### src/rtl/fp_mul_param.sv
// fp_mul_param: parametrised multi-cycle IEEE-754 multiplier.
//
// Operands are latched on acceptance, classified, then finite operands go
// through multiply / normalise / round / range-check states. Special operands
// (zero, infinity, NaN) take a short path straight to the finish state.
// Denormal inputs are treated as zero. Results flush to zero on underflow and
// saturate to infinity on overflow. Rounding is round-to-nearest-even.
//
// Ports:
//   clk            rising-edge clock
//   rst            synchronous active-high reset (aborts any operation)
//   ready          start request, only looked at while idle
//   op1, op2       operands, captured on the accepting edge
//   res            result, updated with done and held until the next done
//   done           one-cycle completion pulse
//   busy           high whenever the unit is not idle
//   flag_invalid   NaN operand or zero times infinity
//   flag_overflow  finite operands produced a result saturated to infinity
//   flag_underflow nonzero finite result flushed to zero
//   flag_inexact   delivered result differs from the exact product
//
// Handshake: while busy=0, ready=1 at a rising edge starts an operation with
// the op1/op2 present at that edge and busy rises. Exactly one done pulse
// follows (2 cycles later on the special path, 5 on the normal path); res and
// the flags change at that same edge. The cycle after done is idle, so a
// held ready starts the next operation immediately.
module fp_mul_param #(
  parameter int EXP_W = 8,
  parameter int MAN_W = 23
) (
  input  logic                   clk,
  input  logic                   rst,
  input  logic                   ready,
  input  logic [EXP_W+MAN_W:0]   op1,
  input  logic [EXP_W+MAN_W:0]   op2,
  output logic [EXP_W+MAN_W:0]   res,
  output logic                   done,
  output logic                   busy,
  output logic                   flag_invalid,
  output logic                   flag_overflow,
  output logic                   flag_underflow,
  output logic                   flag_inexact
);

  localparam int W  = 1 + EXP_W + MAN_W;
  localparam int SW = MAN_W + 1;
  localparam int PW = 2 * SW;

  localparam logic [EXP_W-1:0] EMAX   = {EXP_W{1'b1}};
  localparam logic [EXP_W+1:0] EMAX_X = {2'b00, {EXP_W{1'b1}}};
  localparam logic [EXP_W+1:0] BIAS_X = {3'b000, {(EXP_W-1){1'b1}}};
  localparam logic [EXP_W+1:0] ONE_X  = {{(EXP_W+1){1'b0}}, 1'b1};
  localparam logic [W-1:0]     QNAN   = {1'b0, {EXP_W{1'b1}}, 1'b1, {(MAN_W-1){1'b0}}};

  typedef enum logic [2:0] {
    ST_IDLE,
    ST_CLASS,
    ST_MULT,
    ST_NORM,
    ST_ROUND,
    ST_FINISH
  } state_t;

  state_t state, state_next;

  // Datapath registers
  logic [W-1:0]       a_r, b_r;
  logic               sign_r;
  logic               spec_r;
  logic [W-1:0]       spec_res_r;
  logic               spec_inv_r;
  logic [PW-1:0]      p_r;
  // Biased exponent carried with two extra bits: MSB is the sign so that
  // underflowed (negative) exponents stay distinguishable from large ones.
  logic [EXP_W+1:0]   e_r;
  logic [MAN_W-1:0]   frac_r;
  logic               guard_r, sticky_r, inexact_r;

  // Operand fields and classification
  logic [EXP_W-1:0] e1, e2;
  logic [MAN_W-1:0] f1, f2;
  logic             zero1, zero2, inf1, inf2, nan1, nan2;
  logic             special, sign_x;
  logic [W-1:0]     spec_res;
  logic             spec_inv;

  always_comb begin
    e1      = a_r[W-2 -: EXP_W];
    e2      = b_r[W-2 -: EXP_W];
    f1      = a_r[MAN_W-1:0];
    f2      = b_r[MAN_W-1:0];
    sign_x  = a_r[W-1] ^ b_r[W-1];
    zero1   = (e1 == '0);
    zero2   = (e2 == '0);
    inf1    = (e1 == EMAX) && (f1 == '0);
    inf2    = (e2 == EMAX) && (f2 == '0);
    nan1    = (e1 == EMAX) && (f1 != '0);
    nan2    = (e2 == EMAX) && (f2 != '0);
    special = zero1 | zero2 | inf1 | inf2 | nan1 | nan2;
    spec_res = '0;
    spec_inv = 1'b0;
    if (nan1 || nan2 || (zero1 && inf2) || (inf1 && zero2)) begin
      spec_res = QNAN;
      spec_inv = 1'b1;
    end else if (zero1 || zero2) begin
      spec_res = {sign_x, {(W-1){1'b0}}};
    end else begin
      spec_res = {sign_x, EMAX, {MAN_W{1'b0}}};
    end
  end

  // Normalisation: the product of two [1,2) significands lies in [1,4), so
  // the leading one sits in one of the top two bits.
  logic [PW-1:0]    pn;
  logic [MAN_W-1:0] frac_n;
  logic             guard_n, sticky_n;

  always_comb begin
    pn       = p_r[PW-1] ? p_r : (p_r << 1);
    frac_n   = pn[PW-2 -: MAN_W];
    guard_n  = pn[PW-2-MAN_W];
    sticky_n = |pn[PW-3-MAN_W:0];
  end

  // Rounding increment; a carry out of the fraction means the significand
  // became exactly 2.0, which is fraction 0 with the exponent bumped.
  logic             inc, carry;
  logic [MAN_W-1:0] frac_rnd;

  always_comb begin
    inc              = guard_r & (sticky_r | frac_r[0]);
    {carry, frac_rnd} = {1'b0, frac_r} + {{MAN_W{1'b0}}, inc};
  end

  // Range check and final assembly of the normal path
  logic [W-1:0] fin_res;
  logic         fin_ovf, fin_unf, fin_inx;

  always_comb begin
    fin_res = {sign_r, e_r[EXP_W-1:0], frac_r};
    fin_ovf = 1'b0;
    fin_unf = 1'b0;
    fin_inx = inexact_r;
    if (!e_r[EXP_W+1] && (e_r >= EMAX_X)) begin
      fin_res = {sign_r, EMAX, {MAN_W{1'b0}}};
      fin_ovf = 1'b1;
      fin_inx = 1'b1;
    end else if (e_r[EXP_W+1] || (e_r == '0)) begin
      fin_res = {sign_r, {(W-1){1'b0}}};
      fin_unf = 1'b1;
      fin_inx = 1'b1;
    end
  end

  // State register
  always_ff @(posedge clk) begin
    if (rst) state <= ST_IDLE;
    else     state <= state_next;
  end

  // Next-state logic
  always_comb begin
    state_next = state;
    case (state)
      ST_IDLE:   if (ready) state_next = ST_CLASS;
      ST_CLASS:  state_next = special ? ST_FINISH : ST_MULT;
      ST_MULT:   state_next = ST_NORM;
      ST_NORM:   state_next = ST_ROUND;
      ST_ROUND:  state_next = ST_FINISH;
      ST_FINISH: state_next = ST_IDLE;
      default:   state_next = ST_IDLE;
    endcase
  end

  assign busy = (state != ST_IDLE);

  // Datapath and registered outputs
  always_ff @(posedge clk) begin
    if (rst) begin
      res            <= '0;
      done           <= 1'b0;
      flag_invalid   <= 1'b0;
      flag_overflow  <= 1'b0;
      flag_underflow <= 1'b0;
      flag_inexact   <= 1'b0;
    end else begin
      done <= 1'b0;
      case (state)
        ST_IDLE: begin
          if (ready) begin
            a_r            <= op1;
            b_r            <= op2;
            flag_invalid   <= 1'b0;
            flag_overflow  <= 1'b0;
            flag_underflow <= 1'b0;
            flag_inexact   <= 1'b0;
          end
        end
        ST_CLASS: begin
          sign_r     <= sign_x;
          spec_r     <= special;
          spec_res_r <= spec_res;
          spec_inv_r <= spec_inv;
        end
        ST_MULT: begin
          p_r <= {{SW{1'b0}}, 1'b1, f1} * {{SW{1'b0}}, 1'b1, f2};
          e_r <= {2'b00, e1} + {2'b00, e2} - BIAS_X;
        end
        ST_NORM: begin
          if (p_r[PW-1]) e_r <= e_r + ONE_X;
          frac_r   <= frac_n;
          guard_r  <= guard_n;
          sticky_r <= sticky_n;
        end
        ST_ROUND: begin
          frac_r    <= frac_rnd;
          if (carry) e_r <= e_r + ONE_X;
          inexact_r <= guard_r | sticky_r;
        end
        ST_FINISH: begin
          done <= 1'b1;
          if (spec_r) begin
            res          <= spec_res_r;
            flag_invalid <= spec_inv_r;
          end else begin
            res            <= fin_res;
            flag_overflow  <= fin_ovf;
            flag_underflow <= fin_unf;
            flag_inexact   <= fin_inx;
          end
        end
        default: ;
      endcase
    end
  end

endmodule

### config.mk
export PLATFORM = asap7
export DESIGN_NAME = fp_mul_param
export DESIGN_NICKNAME = d
export VERILOG_FILES = /design/src/rtl/fp_mul_param.sv
export SDC_FILE = /design/constraint.sdc
export NUM_CORES = 2
export LEC_CHECK = 0
export BUFFER_PORTS_ARGS = -buffer_cell BUFx4_ASAP7_75t_R
export CORE_AREA = 2.5 2.5 31.4 34.4
export CORNER = BC
export CTS_BUF_LIST = BUFx4_ASAP7_75t_R BUFx8_ASAP7_75t_R BUFx16f_ASAP7_75t_R
export CTS_CLUSTER_SIZE = 25
export DETAILED_ROUTE_END_ITERATION = 7
export DIE_AREA = 0 0 33.9 36.9
export SLEW_MARGIN = 10
export SYNTH_ARGS = -nofsm -noshare
export SYNTH_HDL_FRONTEND = slang
export SYNTH_SLANG_ARGS = --single-unit
export TNS_END_PERCENT = 50
### constraint.sdc
# times in ps, capacitances in fF
create_clock -name clk -period 1330 [get_ports clk]
set_input_delay 133 -clock clk [delete_from_list [all_inputs] [get_ports clk]]
set_output_delay 133 -clock clk [all_outputs]
set_load 3 [all_outputs]
# Yosys cells after proc, flatten, opt, wreduce, memory -nomap -nowiden
# Index checks and enable logic that the tools add are counted.
# word_totals
ff_bits,223
out_inout_bits,38
wordCells,110
inputBits,67
# op_classes
n_eq_ne,12
multipliers,1
muxes,28
n_addsub,4
n_reduce_logical,35
bitwise,10
order_cmp,1
# op_table
op,n
$mux 31,3
$mul 24x24->48,1
$mux 47,1
$logic_not 23->1,2
$pmux 23 s2,1
$reduce_bool 23->1,2
$mux 32,1
$pmux 10 s3,1
$add 23x1->24,1
$reduce_or 23->1,1
$mux 10,2
$eq 8x8->1 const B,2
$logic_not 8->1,2
$pmux 3 s5,1
$mux 1,12
$add 10x1->10 const B,1
$ge 10x8->1 const B,1
$logic_not 10->1,1
$ne 2x2->1 const B,5
$reduce_and 2->1,5
$sub 9x7->10 const B,1
$add 8x8->9,1
$reduce_and 3->1,3
$pmux 1 s2,4
15 further kinds,36

# Logic depth before layout (Yosys ltp)
# depth
word_depth,8
ltp_mapped,28
ltp_nobuf,24

# Worst setup path before layout
# Ideal clock, no wire load.
# synth_path
path_kind,register -> register
from,register a_r[22]
to,register p_r[43]
path_slack_ps,595.4
stages_incl_launch_ff,27
period_less_slack_ps,734.6
t_required_ps,1314.9
arrival_time_ps,719.5
path_buffers,4
cell_sequence,DFFHQNx1 -> BUFx2 -> BUFx2 -> BUFx2 -> BUFx2 -> NOR2x1 -> FAx1 -> FAx1 -> INVx1 -> FAx1 -> FAx1 -> INVx1 -> FAx1 -> INVx1 -> FAx1 -> INVx1 -> FAx1 -> OR2x2 -> MAJx2 -> OA21x2 -> OA21x2 -> OR2x2 -> AO21x1 -> OA211x2 -> OA21x2 -> XOR2x2 -> OA21x2
# synth_between
elab_chain_len,1
# synth_rtl
element,line,text
from (decl),67,"logic [W-1:0] a_r, b_r;"
from (signal assigned),191,a_r <= op1;
$mul 24x24->48,206,"p_r <= {{SW{1'b0}}, 1'b1, f1} * {{SW{1'b0}}, 1'b1, f2};"
to (signal assigned),206,
to (decl),72,logic [PW-1:0] p_r;
# No other way between the ends.
# A chain may end at the register's enable or synchronous reset.

# Final worst setup path
# layout_path
from,register b_r[4]
to,register p_r[47]
# layout_between
elab_chain_len,1
# layout_rtl
element,line,text
from (decl),67,
from (signal assigned),192,b_r <= op2;
$mul 24x24->48,206,
# No other way between the ends.

==> flow_metrics.tcl <==
set metrics [dict create \
    nNetsFinal 3986 \
    drt-m2-wl_mm 3.071 \
    clockBufferDepth 2 \
    fp.dieArea_sq_mm 0.001251 \
    synth.net_count 4031 \
    finalCritPeriodShare_pct 59.30 \
    coreArea_sq_um 910.9 \
    post-route-min-period_ps 788.6 \
    numCtsBuffers 17 \
    start_util_pct 42.81 \
    critPathArrivalTime_ps 845 \
    routed_wl_mm 7.745 \
    path_buf_inv 4 \
    fin_skew_ps 17.83 \
    crit_required_ps 1387 \
    synth_top_area_share_pct 24.91 \
    maxSlewViolCount 0 \
    cts_resized 0 \
    cp_common_cell "FAx1" \
    cts_setup_buffers 0 \
    hold_path.class "flip-flop to flip-flop" \
    antenna_cells 0 \
    via_per_inst 6.740 \
    synthTopCellsByArea "FAx1 (25%), DFFHQNx1 (15%), NOR2x1 (13%)" \
    dp_worst_setup_slack_ps 546.5 \
    cp-start-kind "flip-flop" \
    syn-instance-count 3488 \
    routedWlPerCell_um 2.066 \
    hold_buffers 0 \
    cts_sinks 194 \
    htreeDepth 4 \
    ant_nets 0 \
    routed-wl-m4_um 703 \
    place_congestion 0.5823 \
    ys_types 44 \
    yosysMostFrequentCell "INVx1" \
    die_h_um 36.90 \
    max_freq_mhz 1268 \
    synth.largest_area_cell "FAx1" \
    clk_pin_slew_ps 13 \
    setup_violations 0 \
    netlist_top_cells_count "INVx1 (855), NOR2x1 (595), FAx1 (476)" \
    cpPeakStageDelay_ps 119 \
    yosys_warnings 1 \
    seqCellArea_sq_um 56.57 \
    fin_setup_tns_ps 0 \
    holdWs_ps 33.74 \
    cp_slowest_cell "DFFHQNx1" \
    die_w_um 33.90 \
    synth_xor_area_share_pct 8.677 \
    grt_max_degree 82 \
    track_usage_pct 7.742 \
    critical_path.max_fanout 28 \
    multi_input_area_sq_um 281.1 \
    seq_area_frac_synth_pct 14.51 \
    reg2reg_depth 22 \
    syn_to_final_growth_pct 4.041 \
    hpwl_mm 6.259 \
    first_pass_iters 4 \
    crit_family "adder cells" \
    rows 117 \
    hold_violations 0 \
    port_buffers 104 \
    synthAdderAreaFrac_pct 26.60 \
    first_global_vias 24250 \
    layout_setup_ws_ps 541.4 \
    rsz0062_at_grt "false" \
    critPathKind "flip-flop to flip-flop" \
    grt_pass1_wl_mm 12.69 \
    cts-root-buf "BUFx8" \
    netlist_area_sq_um 390.0 \
    final_cell_area_sq_um 405.7 \
    slew-limit-headroom_pct 9.149 \
    cts_tree "done" \
    layout-drive-gt1-share_pct 22.95 \
    syn_avg_cell_area_sq_um 0.1118 \
    async_flop_share_pct 0 \
    cp.depth 22 \
    num-fill-cells 4851 \
    crit_start "b_r[4]" \
    drv_cap 0 \
    status "complete, no violations" \
    synth_flop_cell "DFFHQNx1" \
    placed_cell_area_sq_um 397.5 \
    drt_iter0_drc 648 \
    grt_overflow_total 0 \
    wl_m3_mm 3.814 \
    clk_latency_ps 75 \
    synth_comb_area_leader "adder cells" \
    r2r_setup_slack_ps 541 \
    path_cells "NOR2x1, FAx1, FAx1, INVx1, FAx1, FAx1, INVx1, FAx1, INVx1, FAx1, INVx1, FAx1, OR2x2, MAJx2, OA21x2, OA21x2, OR2x2, AO21x1, OA211x2, OA21x2, OR4x1, AOI22x1" \
    tightest_slew_ps 290.7 \
    end_kind "flip-flop" \
    synth-seq-cells 194 \
    drc 0 \
    rr_endpoint "p_r[47]" \
    crit_end "p_r[47]" \
    yosys.area_share.simple_pct 24.13 \
    pin_count 105 \
    route.vias.total 25270 \
    synth_compound_area_share_pct 12.65 \
    r2r-start "b_r[4]" \
]
-- sequential cells by signal (all words and copies together), names as in the netlist, 3 cells and up --
register,cells
p_r,48
a_r,32
b_r,32
res,32
frac_r,23
e_r,10
spec_res_r,3
state,3
-- metrics by stage --
step | instances | util [%]
after floorplan | 3488 | -
after global placement | 3717 | 43.63
after detailed placement | 3717 | 43.63
after CTS | 3749 | 44.54
after global routing | 3749 | 44.54
final | 3749 | 44.54
-- layout make-up --
| type | instances | area share [%] |
|---|---|---|
| Clock buffer | 19 | 1.412 |
| Clock inverter | 13 | 0.6288 |
| Inverter | 855 | 9.217 |
| Multi-Input combinational cell | 2235 | 69.29 |
| Sequential cell | 194 | 13.94 |
| Tap cell | 293 | 2.106 |
| Timing Repair Buffer | 140 | 3.407 |
-- worst min path at each step --
stage | to | start | cells after the start | slack (ps)
final | res[10] | frac_r[10] | 1 | 34
after floorplan | p_r[0] | p_r[0] | 1 | 33
after global placement | p_r[0] | p_r[0] | 1 | 34
after global routing | p_r[0] | p_r[0] | 1 | 35
after detailed placement | p_r[0] | p_r[0] | 1 | 34
after CTS | p_r[0] | p_r[0] | 1 | 34
-- cells by family after synthesis --
| family | Yosys count |
|---|---|
| buf+inv | 1059 |
| simple gates | 1052 |
| fa+ha+maj | 526 |
| compound gates | 446 |
| xor+xnor | 211 |
| flops | 194 |
-- worst reg2reg max path, delay by kind of cell (launching register included) --
kind | cells | stage delay (ps)
AO/OA/AOI/OAI | 6 | 107
AND/OR/NAND/NOR | 4 | 130
adder cells (fa/ha/maj) | 8 | 360
flip-flops | 1 | 119
buffers and inverters | 4 | 64
-- per-layer routing --
layer / up-vias / GRT usage (%) / part of all wire [%]
M1: 9280 / - / -
M2: 14660 / 19.10 / 40
M3: 1227 / 15.38 / 49
M4: 102 / 1.692 / 9.1
M5: 2 / 1.438 / 2.0
M6: 0 / 0 / 0
M7: - / 0 / 0
-- placed cells by master, fill, tap and decap left out, types with 28 or more instances in the layout --
cell / synthesis / final
XOR2x2: 88 / 88
OA211x2: 29 / 29
INVx1: 855 / 855
OAI21x1: 34 / 34
BUFx4: 0 / 105
DFFHQNx1: 194 / 194
OAI22x1: 28 / 28
XNOR2x2: 123 / 123
OR3x1: 55 / 55
NOR2x1: 595 / 595
NAND2x1: 102 / 102
AND2x2: 62 / 62
OR2x2: 128 / 128
BUFx3: 0 / 35
OA21x2: 109 / 109
MAJx2: 50 / 50
AO21x1: 156 / 156
FAx1: 476 / 476
Power is left out: the tool's default activity adds up to more than one toggle a clock period on the data nets, which glitch-free logic cannot reach.
